<file path="config.mk">
export PLATFORM = ihp-sg13g2
export DESIGN_NAME = jam_cost_sched_flat
export DESIGN_NICKNAME = d
export VERILOG_FILES = /design/src/rtl/jam_cost_sched_if.sv /design/src/rtl/jam_cost_sched.sv /design/src/flat_wrapper.sv
export SDC_FILE = /design/constraint.sdc
export NUM_CORES = 1
export LEC_CHECK = 0
export ABC_AREA = 1
export ABC_CLOCK_PERIOD_IN_PS = 2800
export BUFFER_PORTS_ARGS = -buffer_cell sg13g2_buf_2
export CAP_MARGIN = 0
export CORE_AREA = 18 18 120 123
export CTS_CLUSTER_SIZE = 4
export DETAILED_ROUTE_END_ITERATION = 16
export DIE_AREA = 0 0 138 141
export GPL_ROUTABILITY_DRIVEN = 0
export PLACE_DENSITY_LB_ADDON = 0.3
export SYNTH_ARGS = -nofsm -noshare
export SYNTH_HDL_FRONTEND = slang
export SYNTH_SLANG_ARGS = --single-unit
</file>
<file path="constraint.sdc">
create_clock -name CLK -period 2.8 [get_ports CLK]
set_input_delay 0.28 -clock CLK [delete_from_list [all_inputs] [get_ports CLK]]
set_output_delay 0.28 -clock CLK [all_outputs]
set_load 0.02 [all_outputs]
</file>
<file path="src/rtl/jam_cost_sched_if.sv">
// Permutation handshake between the permutation generator (master) and the
// cost scheduler (slave).
interface jam_cost_sched_if;
  logic        perm_valid;
  logic        perm_ready;
  logic [23:0] perm_data;
  logic        perm_last;

  modport master (output perm_valid, perm_data, perm_last, input perm_ready);
  modport slave  (input perm_valid, perm_data, perm_last, output perm_ready);
endinterface

</file>
<file path="src/rtl/jam_cost_sched.sv">
// Job-assignment cost sequencer: walks each accepted permutation through the
// cost ROM, tracks the minimum total and how many permutations reach it.
module jam_cost_sched #(
  parameter int PRUNE_EN = 1,
  parameter int MIN_INIT = 1023
) (
  input  logic                   CLK,
  input  logic                   RST,
  jam_cost_sched_if.slave        perm,
  output logic [2:0]             W,
  output logic [2:0]             J,
  input  logic [6:0]             Cost,
  output logic [9:0]             MinCost,
  output logic [3:0]             MatchCount,
  output logic                   Valid
);
  typedef enum logic [1:0] {IDLE, EVAL, CMP, DONE} state_t;

  localparam logic [9:0] MIN_INIT_V = 10'(MIN_INIT);
  localparam bit         PRUNE_ON   = (PRUNE_EN != 0);

  state_t      state;
  logic [23:0] permR;
  logic        lastR;
  logic [9:0]  acc;
  logic [9:0]  accNext;
  logic [2:0]  widx;
  logic        permReady;

  function automatic logic [2:0] jobOf(logic [23:0] p, logic [2:0] i);
    return p[5'(i) * 5'd3 +: 3];
  endfunction

  function automatic logic [3:0] satInc(logic [3:0] v);
    return (v == 4'd15) ? v : v + 4'd1;
  endfunction

  // 8 x 127 = 1016 fits in 10 bits, so the running sum never wraps.
  assign accNext         = acc + 10'(Cost);
  assign W               = widx;
  assign perm.perm_ready = permReady;

  always_ff @(posedge CLK) begin
    if (RST) begin
      state      <= IDLE;
      permReady  <= 1'b1;
      widx       <= 3'd0;
      J          <= 3'd0;
      acc        <= 10'd0;
      lastR      <= 1'b0;
      MinCost    <= MIN_INIT_V;
      MatchCount <= 4'd0;
      Valid      <= 1'b0;
    end else begin
      case (state)
        IDLE: begin
          if (perm.perm_valid && permReady) begin
            permR     <= perm.perm_data;
            lastR     <= perm.perm_last;
            acc       <= 10'd0;
            widx      <= 3'd0;
            J         <= jobOf(perm.perm_data, 3'd0);
            permReady <= 1'b0;
            state     <= EVAL;
          end
        end
        EVAL: begin
          acc <= accNext;
          // Strictly-greater test keeps ties alive so they are always counted.
          if (PRUNE_ON && (accNext > MinCost)) begin
            widx <= 3'd0;
            J    <= 3'd0;
            if (lastR) begin
              state <= DONE;
              Valid <= 1'b1;
            end else begin
              state     <= IDLE;
              permReady <= 1'b1;
            end
          end else if (widx == 3'd7) begin
            widx  <= 3'd0;
            J     <= 3'd0;
            state <= CMP;
          end else begin
            widx <= widx + 3'd1;
            J    <= jobOf(permR, widx + 3'd1);
          end
        end
        CMP: begin
          if (acc < MinCost) begin
            MinCost    <= acc;
            MatchCount <= 4'd1;
          end else if (acc == MinCost) begin
            MatchCount <= satInc(MatchCount);
          end
          if (lastR) begin
            state <= DONE;
            Valid <= 1'b1;
          end else begin
            state     <= IDLE;
            permReady <= 1'b1;
          end
        end
        DONE: begin
          state <= DONE;
        end
      endcase
    end
  end
endmodule

</file>
<file path="src/flat_wrapper.sv">
// flat-port wrapper written by rule: the top's interface ports become plain ports
module jam_cost_sched_flat 
#(
  parameter int PRUNE_EN = 1,
  parameter int MIN_INIT = 1023
)
  (CLK, RST, W, J, Cost, MinCost, MatchCount, Valid, perm_perm_valid, perm_perm_data, perm_perm_last, perm_perm_ready);
  jam_cost_sched_if perm_i ();
  input  logic CLK;
  input  logic RST;
  output logic [2:0] W;
  output logic [2:0] J;
  input  logic [6:0] Cost;
  output logic [9:0] MinCost;
  output logic [3:0] MatchCount;
  output logic Valid;
  input wire logic [$bits(perm_i.perm_valid)-1:0] perm_perm_valid;
  input wire logic [$bits(perm_i.perm_data)-1:0] perm_perm_data;
  input wire logic [$bits(perm_i.perm_last)-1:0] perm_perm_last;
  output wire logic [$bits(perm_i.perm_ready)-1:0] perm_perm_ready;
  assign perm_i.perm_valid = perm_perm_valid;
  assign perm_i.perm_data = perm_perm_data;
  assign perm_i.perm_last = perm_perm_last;
  assign perm_perm_ready = perm_i.perm_ready;
  jam_cost_sched #(.PRUNE_EN(PRUNE_EN), .MIN_INIT(MIN_INIT)) u_core (.CLK(CLK), .RST(RST), .perm(perm_i), .W(W), .J(J), .Cost(Cost), .MinCost(MinCost), .MatchCount(MatchCount), .Valid(Valid));
endmodule
</file>
<file path="ihp-sg13g2_excerpts/config.mk">
# Some lines of ihp-sg13g2/config.mk
# The design's config.mk overrides what is set with ?=.
export DONT_USE_CELLS += \
sg13g2_lgcp_1 \
sg13g2_sighold \
sg13g2_slgcp_1 \
sg13g2_dfrbp_2
export MIN_ROUTING_LAYER    ?= Metal2
export MAX_ROUTING_LAYER    ?= Metal5
</file>
<file path="ihp-sg13g2_excerpts/tech.lef">
# Some lines of ihp-sg13g2/lef/sg13g2_tech.lef
LAYER Metal1
  TYPE ROUTING ;
  DIRECTION HORIZONTAL ;
  PITCH 0.42 ;
  WIDTH 0.16 ;
END Metal1
LAYER Metal2
  TYPE ROUTING ;
  DIRECTION VERTICAL ;
  PITCH 0.48 ;
  WIDTH 0.20 ;
END Metal2
LAYER Metal3
  TYPE ROUTING ;
  DIRECTION HORIZONTAL ;
  PITCH 0.42 ;
  WIDTH 0.20 ;
END Metal3
LAYER Metal4
  TYPE ROUTING ;
  DIRECTION VERTICAL ;
  PITCH 0.48 ;
  WIDTH 0.20 ;
END Metal4
LAYER Metal5
  TYPE ROUTING ;
  DIRECTION HORIZONTAL ;
  PITCH 0.42 ;
  WIDTH 0.20 ;
END Metal5
# Some lines of ihp-sg13g2/lef/sg13g2_stdcell.lef
SITE CoreSite
  CLASS CORE ;
  SIZE 0.48 BY 3.78 ;
END CoreSite
</file>
<file path="ihp-sg13g2_excerpts/setRC.tcl">
# Some lines of ihp-sg13g2/setRC.tcl
# Resistance in kohm and capacitance in pF, per um of wire. Final timing uses extracted values instead.
set_layer_rc -layer Metal2 -resistance 2.53519E-03 -capacitance 1.69121E-04
set_layer_rc -layer Metal3 -resistance 1.54329E-03 -capacitance 1.82832E-04
set_layer_rc -layer Metal4 -resistance 6.31424E-04 -capacitance 1.66454E-04
set_layer_rc -layer Metal5 -resistance 6.84051E-04 -capacitance 8.57431E-05
set_wire_rc -signal -resistance 2.07259E-03 -capacitance 1.73072E-04
set_wire_rc -clock -resistance 2.48603E-03 -capacitance 1.44812E-04
</file>
<file path="ihp-sg13g2_excerpts/cells.lib">
/* Excerpt of the cell library that the flow read, with its values unchanged. It holds, for a
   selection of cell families, the type with the most instances after synthesis of the first run.
   Some cells of the worst setup path after layout of the first run are included. Some of that
   path's arcs have their delay table, in full. Where several tables fit an arc's edges, the slowest
   sets its delay; tables that set no delay on this path are left out. Further tables are examples,
   with their first few index points only. Other cells, attributes and tables are omitted. */
/* ihp-sg13g2/lib/sg13g2_stdcell_typ_1p20V_25C.lib */
library (sg13g2_stdcell_typ_1p20V_25C) {
  delay_model : table_lookup;
  capacitive_load_unit (1,pf);
  leakage_power_unit : "1pW";
  time_unit : "1ns";
  voltage_unit : "1V";
  nom_temperature : 25;
  nom_voltage : 1.2;
  operating_conditions (sg13g2_stdcell_typ_1p20V_25C) {
    process : 1;
    temperature : 25;
    voltage : 1.2;
  }
  lu_table_template (TIMING_DELAY_7x7ds1) {
    variable_1 : input_net_transition;
    variable_2 : total_output_net_capacitance;
  }
  power_lut_template (passive_POWER_7x1ds1) {
    variable_1 : input_transition_time;
  }
  cell (sg13g2_a21oi_1) {
    area : 9.072;
    cell_leakage_power : 114.477;
    pin (Y) {
      direction : "output";
      function : "!((A1*A2)+B1)";
      max_capacitance : 0.3;
    }
    pin (A1) {
      direction : "input";
      capacitance : 0.00301392;
    }
    pin (A2) {
      direction : "input";
      capacitance : 0.00304949;
    }
    pin (B1) {
      direction : "input";
      capacitance : 0.00287829;
    }
  }
  cell (sg13g2_a22oi_1) {
    area : 10.8486;
    pin (Y) {
      direction : "output";
      function : "!((A1*A2)+(B1*B2))";
      max_capacitance : 0.3;
      timing () {
        related_pin : "B2";
        timing_sense : negative_unate;
        timing_type : combinational;
        when : "(A1 * !A2)";
        cell_rise (TIMING_DELAY_7x7ds1) {
          index_1 ("0.0186, 0.0966, 0.174, 0.3294, 0.6408, 1.263, 2.5074");
          index_2 ("0.001, 0.0234, 0.039, 0.0648, 0.108, 0.18, 0.3");
          values ( \
            "0.0488768, 0.181292, 0.271338, 0.41983, 0.66821, 1.08206, 1.77091", \
            "0.0767183, 0.216653, 0.307048, 0.455959, 0.704842, 1.11851, 1.80894", \
            "0.0944001, 0.250369, 0.341671, 0.49049, 0.739276, 1.15394, 1.84245", \
            "0.118289, 0.310258, 0.410019, 0.563008, 0.81227, 1.22599, 1.91567", \
            "0.150558, 0.4019, 0.523683, 0.69707, 0.958837, 1.37604, 2.06512", \
            "0.191179, 0.527392, 0.684325, 0.902302, 1.20882, 1.66016, 2.35871", \
            "0.240286, 0.68933, 0.902984, 1.18863, 1.58235, 2.12844, 2.91052" \
          );
        }
      }
    }
    pin (A1) {
      direction : "input";
      capacitance : 0.00310361;
    }
    pin (A2) {
      direction : "input";
      capacitance : 0.00309569;
    }
    pin (B1) {
      direction : "input";
      capacitance : 0.00303787;
    }
    pin (B2) {
      direction : "input";
      capacitance : 0.00301539;
    }
  }
  cell (sg13g2_dfrbpq_1) {
    area : 48.9888;
    cell_leakage_power : 510.516;
    pin (Q) {
      direction : "output";
      function : "IQ";
      max_capacitance : 0.3;
      timing () {
        related_pin : "CLK";
        timing_sense : non_unate;
        timing_type : rising_edge;
        cell_rise (TIMING_DELAY_7x7ds1) {
          index_1 ("0.0186, 0.0966, 0.174, 0.3294, 0.6408, 1.263, 2.5074");
          index_2 ("0.001, 0.0234, 0.039, 0.0648, 0.108, 0.18, 0.3");
          values ( \
            "0.156312, 0.221556, 0.264872, 0.336742, 0.456284, 0.655461, 0.98727", \
            "0.193883, 0.259702, 0.303134, 0.374646, 0.494267, 0.693571, 1.02603", \
            "0.219552, 0.28525, 0.328671, 0.400172, 0.519756, 0.718981, 1.05283", \
            "0.258003, 0.323679, 0.367198, 0.438686, 0.558207, 0.75734, 1.0894", \
            "0.313349, 0.378983, 0.422406, 0.494019, 0.613563, 0.812697, 1.14462", \
            "0.389671, 0.455303, 0.498808, 0.570266, 0.689911, 0.889149, 1.22102", \
            "0.492522, 0.55849, 0.601935, 0.673454, 0.793027, 0.992345, 1.32417" \
          );
        }
      }
    }
    pin (CLK) {
      direction : "input";
      capacitance : 0.00276968;
      internal_power () {
        rise_power (passive_POWER_7x1ds1) {
          index_1 ("0.0186, 0.0966, 0.174");
          values ( \
            "0.0110468, 0.0106605, 0.0106869" \
          );
        }
      }
    }
    pin (D) {
      direction : "input";
      capacitance : 0.00141962;
    }
    pin (RESET_B) {
      direction : "input";
      capacitance : 0.00508666;
    }
    ff (IQ,IQN) {
      clear : "RESET_B'";
      clocked_on : "CLK";
      next_state : "D";
    }
  }
  cell (sg13g2_nand2_1) {
    area : 7.2576;
    cell_leakage_power : 81.2456;
    pin (Y) {
      direction : "output";
      function : "!(A*B)";
      max_capacitance : 0.3;
    }
    pin (A) {
      direction : "input";
      capacitance : 0.00288593;
    }
    pin (B) {
      direction : "input";
      capacitance : 0.00297812;
    }
  }
}
</file>
### Use of the excerpt's cells after synthesis of the first run

Cells by type
* nand2_1: number 75, total area 544.3 µm²
* dfrbpq_1: number 59, total area 2890.3 µm²
* a21oi_1: number 48, total area 435.5 µm²
* a22oi_1: number 13, total area 141.0 µm²
* types not in the excerpt (23): number 202, total area 1990.4 µm²
* all cells: number 397, total area 6001.5 µm²

### Worst setup path after layout of the first run, arc by arc

Extracted parasitics: loads include the wires, and delays are computed at the effective capacitance, not at the whole load.

* kind: register to register
* clock arrival at the launching flip-flop: 0.3286 ns

Arcs
* dfrbpq_1: arc CLK->Q, transitions rise->rise, wire delay to the input 0.0000 ns, slew at the input 0.0301 ns, fanout 6, load 0.0368 pF, arc delay 0.2638 ns
* nand2_2: arc A->Y, transitions rise->fall, wire delay to the input 0.0007 ns, slew at the input 0.1542 ns, fanout 2, load 0.0112 pF, arc delay 0.0883 ns
* o21ai_1: arc A1->Y, transitions fall->rise, wire delay to the input 0.0001 ns, slew at the input 0.0648 ns, fanout 2, load 0.0115 pF, arc delay 0.1582 ns
* nand2_1: arc A->Y, transitions rise->fall, wire delay to the input 0.0001 ns, slew at the input 0.1459 ns, fanout 1, load 0.0064 pF, arc delay 0.0920 ns
* nand2_2: arc A->Y, transitions fall->rise, wire delay to the input 0.0000 ns, slew at the input 0.0676 ns, fanout 3, load 0.0183 pF, arc delay 0.0627 ns
* nand2_2: arc A->Y, transitions rise->fall, wire delay to the input 0.0002 ns, slew at the input 0.0578 ns, fanout 1, load 0.0062 pF, arc delay 0.0508 ns
* nand2_2: arc A->Y, transitions fall->rise, wire delay to the input 0.0000 ns, slew at the input 0.0494 ns, fanout 2, load 0.0120 pF, arc delay 0.0459 ns
* nand2_2: arc A->Y, transitions rise->fall, wire delay to the input 0.0001 ns, slew at the input 0.0436 ns, fanout 2, load 0.0094 pF, arc delay 0.0541 ns
* nand2_2: arc A->Y, transitions fall->rise, wire delay to the input 0.0000 ns, slew at the input 0.0524 ns, fanout 1, load 0.0063 pF, arc delay 0.0373 ns
* nand2_2: arc A->Y, transitions rise->fall, wire delay to the input 0.0000 ns, slew at the input 0.0385 ns, fanout 4, load 0.0162 pF, arc delay 0.0683 ns
* nand2_2: arc A->Y, transitions fall->rise, wire delay to the input 0.0001 ns, slew at the input 0.0668 ns, fanout 2, load 0.0159 pF, arc delay 0.0582 ns
* nand2_2: arc A->Y, transitions rise->fall, wire delay to the input 0.0002 ns, slew at the input 0.0518 ns, fanout 2, load 0.0117 pF, arc delay 0.0621 ns
* nand2_2: arc A->Y, transitions fall->rise, wire delay to the input 0.0001 ns, slew at the input 0.0590 ns, fanout 3, load 0.0108 pF, arc delay 0.0469 ns
* nand3_1: arc A->Y, transitions rise->fall, wire delay to the input 0.0000 ns, slew at the input 0.0476 ns, fanout 2, load 0.0108 pF, arc delay 0.1150 ns
* xnor2_1: arc B->Y, transitions fall->fall, wire delay to the input 0.0001 ns, slew at the input 0.1176 ns, fanout 3, load 0.0113 pF, arc delay 0.1528 ns
* a22oi_1: arc B2->Y, transitions fall->rise, wire delay to the input 0.0001 ns, slew at the input 0.0899 ns, fanout 1, load 0.0074 pF, arc delay 0.1142 ns
* nand2_2: arc B->Y, transitions rise->fall, wire delay to the input 0.0001 ns, slew at the input 0.1027 ns, fanout 2, load 0.0124 pF, arc delay 0.0868 ns
* nand2_2: arc A->Y, transitions fall->rise, wire delay to the input 0.0002 ns, slew at the input 0.0547 ns, fanout 3, load 0.0180 pF, arc delay 0.0576 ns
* nand2_2: arc A->Y, transitions rise->fall, wire delay to the input 0.0002 ns, slew at the input 0.0593 ns, fanout 5, load 0.0274 pF, arc delay 0.1026 ns
* nor2b_2: arc A->Y, transitions fall->rise, wire delay to the input 0.0004 ns, slew at the input 0.0978 ns, fanout 5, load 0.0218 pF, arc delay 0.1202 ns
* nand2_1: arc A->Y, transitions rise->fall, wire delay to the input 0.0002 ns, slew at the input 0.1136 ns, fanout 1, load 0.0070 pF, arc delay 0.0874 ns
* a21oi_2: arc A1->Y, transitions fall->rise, wire delay to the input 0.0001 ns, slew at the input 0.0653 ns, fanout 1, load 0.0052 pF, arc delay 0.0704 ns

* arrival time: 2.3271 ns
* required time: 3.0081 ns
* setup slack: 0.6810 ns

==> results.ini, run 1 <==
[worst_setup_path]
startpoint_type=flop
cp_max_fo=6
critPathKind=reg2reg
cpMostUsedCell=nand2_2
endpoint_kind=flop
critPathMaxStageDelay_ns=0.26
crit_slowest_cell=dfrbpq_1
cp.arrival_ns=2.33
critPathRequiredTime_ns=3.01
path_cells=nand2_2, o21ai_1, nand2_1, nand2_2, nand2_2, nand2_2, nand2_2, nand2_2, nand2_2, nand2_2, nand2_2, nand2_2, nand3_1, xnor2_1, a22oi_1, nand2_2, nand2_2, nand2_2, nor2b_2, nand2_1, a21oi_2

[sta]
fmax_mhz=472
worst_slack_ns=0.681
period_minus_slack_ns=2.12
worst_slew_pin_slew_ns=0.320
drv_slew=0
rsz0062_at_grt=no
clock_skew_ns=0.00603
drv_fanout=1
finalHoldViolations=0
slew_headroom_pct=87.2
fin_tns_setup_ns=0
min_period_over_period_pct=75.7
whs_ns=0.120
setup_viol=0

[layout]
layout-drive-gt1-share_pct=16.8
final_nets=568
fillCellCount=520
area_growth_pct=22.8
utilization_pct=71.0
insertedDiodeCount=0
post-route-cell-area_um2=7370

[floorplan]
die_w_um=138
num_io_pins=57
n_tap_cell=0
core-area_um2=10400
start_util_pct=57.8
std_cell_rows=27
fp.dieH_um=141
dieArea_um2=19500

[clock_network]
htreeDepth=4
clk_latency_ns=0.33
root_buffer=buf_4
holdBufCountCts=0
path_clk_slew_ns=0.03
clock-sinks=59
cts_setup_buffers=0
cts_tree=built
cts_buffer_depth=2
post_cts_resized=0
numCtsBuffers=17

[detailed_routing]
dr_wl_metal4_um=578
first_pass_iters=5
routed_via_density=5.57
ant_nets=0
drc=0
wire_per_inst_um=20.4
initialDrtViolationCount=228
vias=2987
drt_wl_total_um=10900
wl_metal3_um=4490
wl_metal2_um=5850

[global_route]
grt_pass1_vias=2898
grt-ovfl-total=0
antenna_found_initial=0
grt_pass1_wl_um=17500
grt_util_all_layers_pct=8.09
grt_max_degree=17

[pwr]
power_density_nw_per_um2=410
p_leak_nw=226
peakVddDrop_mv=5.22

[logic_synthesis]
synth_cell_type_count=27
synth_ff_type=dfrbpq_1
synth_top_area_cell=dfrbpq_1
yosysMostFrequentCell=nand2_1
synth_top_area_share_pct=48.2
seq_area_frac_synth_pct=48.2
synth.ff_latch_count=59
syn_inst=397
synthTopCellsByArea=dfrbpq_1, nand2_1, a21oi_1
synth.avg_cell_area_um2=15.1
synthesis.area_um2=6000
yosysWarningCount=1
synthTopCellsByCount=nand2_1, dfrbpq_1, a21oi_1

[place]
numPortBuffers=56
dpl_cell_area_um2=6950
place_hpwl_um=8980
dp_slack_ns=0.646

[min_path]
hp-class=in2reg

[job]
cap_violations=0

[run_status]
violations=fanout limit
status=finished, violations left

per-stage QoR:
stage / total power, mW / cells
3_5_place_dp: 2.36 / 514
2_1_floorplan: 2.14 / 455
3_3_place_gp: 2.33 / 514
5_1_grt: 3.19 / 536
6_report: 3.03 / 536
4_1_cts: 3.04 / 536
path summary, 6_finish.rpt:
check / slack [ns] / from / end / cells after the start
hold reg to reg: 0.30 / u_core.Valid / u_core.Valid / 2
hold / removal: 0.12 / RST / u_core.MatchCount[1] / 2
setup reg to reg: 0.68 / u_core.acc[0] / u_core.J[1] / 21
setup / recovery: 0.68 / u_core.acc[0] / u_core.J[1] / 21
per-layer routing:
metal	share of wire [%]	track usage (%)	vias to the layer above
Metal1	-	-	1590
Metal2	54	22.6	1282
Metal3	41	11.4	115
Metal4	5.3	0	0
Metal5	0	0	-
registers in the layout, indices dropped and copies added (netlist names):
signal	cells
u_core.Valid	1
u_core.state	2
u_core.MatchCount	4
u_core.acc	10
u_core.J	3
u_core.MinCost	10
u_core.W	3
u_core.lastR	1
u_core.perm.perm_ready	1
u_core.permR	24
worst max-delay path, delay by kind of cell, from the launching register on:
kind	cells	cell delay [ns]
AOI/OAI and AO/OA	3	0.34
xor gates and xnor gates	1	0.15
DFF	1	0.26
and+or+nand+nor	17	1.25
cell usage in the layout (no fill, tap or decap), types with 2 or more instances in the layout:
| cell type | instances |
|---|---|
| nor2_1 | 25 |
| nand2b_1 | 7 |
| nand2_1 | 75 |
| inv_1 | 45 |
| mux2_1 | 24 |
| xor2_1 | 9 |
| nor3_1 | 4 |
| nand3b_1 | 2 |
| buf_2 | 56 |
| tiehi | 59 |
| a21oi_2 | 2 |
| o21ai_1 | 23 |
| nor2b_1 | 9 |
| nand2_2 | 13 |
| a22oi_1 | 13 |
| a21oi_1 | 48 |
| nand4_1 | 3 |
| dfrbpq_1 | 59 |
| xnor2_1 | 6 |
| nand3_1 | 18 |
| buf_1 | 12 |
| buf_8 | 16 |
power breakdown:
part	switching (mW)	total, mW	internal (mW)
clock	0.237	0.672	0.435
sequential	0.127	1.62	1.49
combinational	0.410	0.737	0.328
total	0.774	3.03	2.25
area by class of cell:
class | instances | area (um2) | share of cell area, %
clock buffers | 17 | 392 | 5.32
repair buffers | 68 | 595 | 8.07
multi-input cells | 288 | 2820 | 38.3
inverters | 40 | 218 | 2.95
flip-flops and latches | 59 | 2890 | 39.2
tie cells | 59 | 428 | 5.81
clock inverters | 5 | 27.2 | 0.369
cell families after synthesis:
group                  share of synthesized area [%]
other                                          0.121
buffers and inverters                           4.72
flip-flops                                      48.2
XOR/XNOR                                        3.63
multiplexers                                    7.26
AO/OA/AOI/OAI                                   14.0
AND/OR/NAND/NOR                                 22.1
Power figures use the tool's default switching activity.
==> run 2: changes to the inputs <==
--- a/config.mk
+++ b/config.mk
@@ -6,13 +6,13 @@
 export NUM_CORES = 1
 export LEC_CHECK = 0
 export ABC_AREA = 1
-export ABC_CLOCK_PERIOD_IN_PS = 2800
+export ABC_CLOCK_PERIOD_IN_PS = 2110
 export BUFFER_PORTS_ARGS = -buffer_cell sg13g2_buf_2
 export CAP_MARGIN = 0
-export CORE_AREA = 18 18 120 123
+export CORE_AREA = 18 18 122 125
 export CTS_CLUSTER_SIZE = 4
 export DETAILED_ROUTE_END_ITERATION = 16
-export DIE_AREA = 0 0 138 141
+export DIE_AREA = 0 0 140 143
 export GPL_ROUTABILITY_DRIVEN = 0
 export PLACE_DENSITY_LB_ADDON = 0.3
 export SYNTH_ARGS = -nofsm -noshare
==> constraint.sdc (replaced) <==
create_clock -name CLK -period 2.11 [get_ports CLK]
set_input_delay 0.211 -clock CLK [delete_from_list [all_inputs] [get_ports CLK]]
set_output_delay 0.211 -clock CLK [all_outputs]
set_load 0.02 [all_outputs]
==> run 2 against run 1 <==
Power rose by 34%. Global-route usage fell by 0.12 points. Clock skew fell by 0.0020 ns. Die area rose by 2.9%. Sequential power rose by 32%. Critical endpoint is now u_core.J[0]. The flow still finishes with violations (fanout limit). Flip-flop and latch count did not move. Cell count rose by 2.6%. Combinational power rose by 40%.
==> results.ini, run 2 (synthesis gave the netlist of run 1 again) <==
[sta]
slew_headroom_pct=86.3
fin_tns_setup_ns=0
drv_slew=0
setup_viol=0
clock_skew_ns=0.00398
rsz0062_at_grt=yes
fmax_mhz=509
worst_slack_ns=0.144
min_period_over_period_pct=93.2
worst_slew_pin_slew_ns=0.343
finalHoldViolations=0
whs_ns=0.0695
drv_fanout=1
period_minus_slack_ns=1.97

[layout]
final_nets=582
layout_common_cells=nand2_1, tiehi, buf_2, dfrbpq_1, a21oi_1
layout-drive-gt1-share_pct=17.6
fillCellCount=566
layout_commonest_cell=nand2_1
top_register=u_core.permR
insertedDiodeCount=0
area_growth_pct=24.8
largest_reg_flops=24
top_regs=u_core.permR: 24 flops, u_core.MinCost: 10 flops, u_core.acc: 10 flops
post-route-cell-area_um2=7490

[detailed_routing]
vias=3029
drc=0
routed_via_density=5.51
first_pass_iters=4
drt_wl_total_um=11300
initialDrtViolationCount=199
ant_nets=0
wire_per_inst_um=20.5

[pwr]
netSwitchingPower_mw=1.05
power_density_nw_per_um2=542
pwr-share-clk_pct=22.0
p_seq_share_pct=52.7
p_leak_nw=255
swShare_pct=26.0
combPwrFrac_pct=25.3
peakVddDrop_mv=5.19
p_int_mw=3.01

[place]
dpl_cell_area_um2=6970
place_hpwl_um=8900
dp_slack_ns=0.0748
numPortBuffers=56

[min_path]
hp-class=in2reg
worst_hold_path.num_cells=3
hp-start=perm_perm_last
whs_endpoint=u_core.lastR

[floorplan]
start_util_pct=54.7
n_tap_cell=0
core-area_um2=11000
dieArea_um2=20000
die_w_um=140
num_io_pins=57
fp.dieH_um=143
std_cell_rows=28

[worst_setup_path]
critPathRequiredTime_ns=2.31
crit_family=simple AND/OR/NAND/NOR gates
path_cells=nor2_2, o21ai_1, nand2_1, nand2_2, nand2_2, nand2_2, nand2_2, nand2_2, nand2_2, nand2_2, nand2_2, nand2_2, nand3_1, xnor2_1, a22oi_1, nand2_2, nand2_2, nand2_2, nor2b_2, o21ai_1, a21oi_1
endpoint_kind=flop
critPathMaxStageDelay_ns=0.21
cp.arrival_ns=2.16
crit_slowest_cell=dfrbpq_2
cp-startpoint=u_core.acc[1]
cpMostUsedCell=nand2_2
r2r_start=u_core.acc[1]
cp_max_fo=5
crit_buf_inv=0
critPathKind=reg2reg
reg2reg_depth=21
startpoint_type=flop
timing.rr.end=u_core.J[0]
rrSetupSlack_ns=0.14

[clock_network]
cts_tree=built
clock-sinks=59
holdBufCountCts=0
numCtsBuffers=17
clk_latency_ns=0.33
htreeDepth=4
cts_buffer_depth=2
root_buffer=buf_4
path_clk_slew_ns=0.03

[global_route]
antenna_found_initial=0
grt-ovfl-total=0
grt_pass1_vias=2895
grt_util_all_layers_pct=7.97
grt_pass1_wl_um=17700
grt_max_degree=17

[run_status]
status=finished, violations left
violations=fanout limit

[job]
cap_violations=0

run 2: cell types whose count changed in the layout (fill, tap and decap cells not counted), sizes merged:
cell	before	now
buf	85	99
run 2: final cells by class:
| cell class | count | area, um2 | area share [%] |
|---|---|---|---|
| Sequential cell | 59 | 2900 | 38.6 |
| Clock buffer | 17 | 392 | 5.23 |
| Multi-Input combinational cell | 288 | 2840 | 37.8 |
| Timing Repair Buffer | 82 | 697 | 9.30 |
| Inverter | 40 | 218 | 2.91 |
| Clock inverter | 5 | 27.2 | 0.363 |
| Tie cell | 59 | 428 | 5.71 |
run 2: metal layers:
metal / wire length (um) / vias up / share of wire (%) / track usage (%)
Metal2: 6250 / 1321 / 55 / 22.0
Metal4: 445 / 2 / 3.9 / 0
Metal5: 16 / - / 0.14 / 0
Metal1: - / 1615 / - / -
Metal3: 4590 / 91 / 41 / 11.4
run 2: worst max-delay path by stage:
stage                      endpoint  slack (ns)  cells after the start
global route        u_core.state[1]       -0.03                     23
CTS                     u_core.J[0]        0.09                     21
floorplan               u_core.J[1]        0.33                     21
detailed placement      u_core.J[0]        0.07                     22
global placement        u_core.J[1]        0.14                     22
finish                  u_core.J[0]        0.14                     21
run 2: through the flow:
step,power [mW],instances,utilization [%]
2_1_floorplan,2.84,455,-
3_3_place_gp,3.11,517,63.6
3_5_place_dp,3.14,517,63.6
4_1_cts,4.04,539,67.4
5_1_grt,4.27,550,68.3
6_report,4.06,550,68.3
run 2: worst min-delay path: stages:
cell and delay [ns]:
buf_2 0.06, nand2_1 0.04, a21oi_1 0.05
run 2: timing repair:
| action | in CTS | in global routing |
|---|---|---|
| setup endpoints to repair | 0 | 6 |
| resized for setup | 0 | 7 |
| setup buffers | 0 | 11 |
run 2: power groups by stage:
stage / Combinational [mW] / Clock, mW / Sequential (mW)
CTS: 0.991 / 0.909 / 2.14
finish: 1.03 / 0.894 / 2.14
global placement: 0.957 / 0 / 2.15
global route: 1.14 / 0.959 / 2.17
detailed placement: 0.983 / 0 / 2.16
floorplan: 0.691 / 0 / 2.15
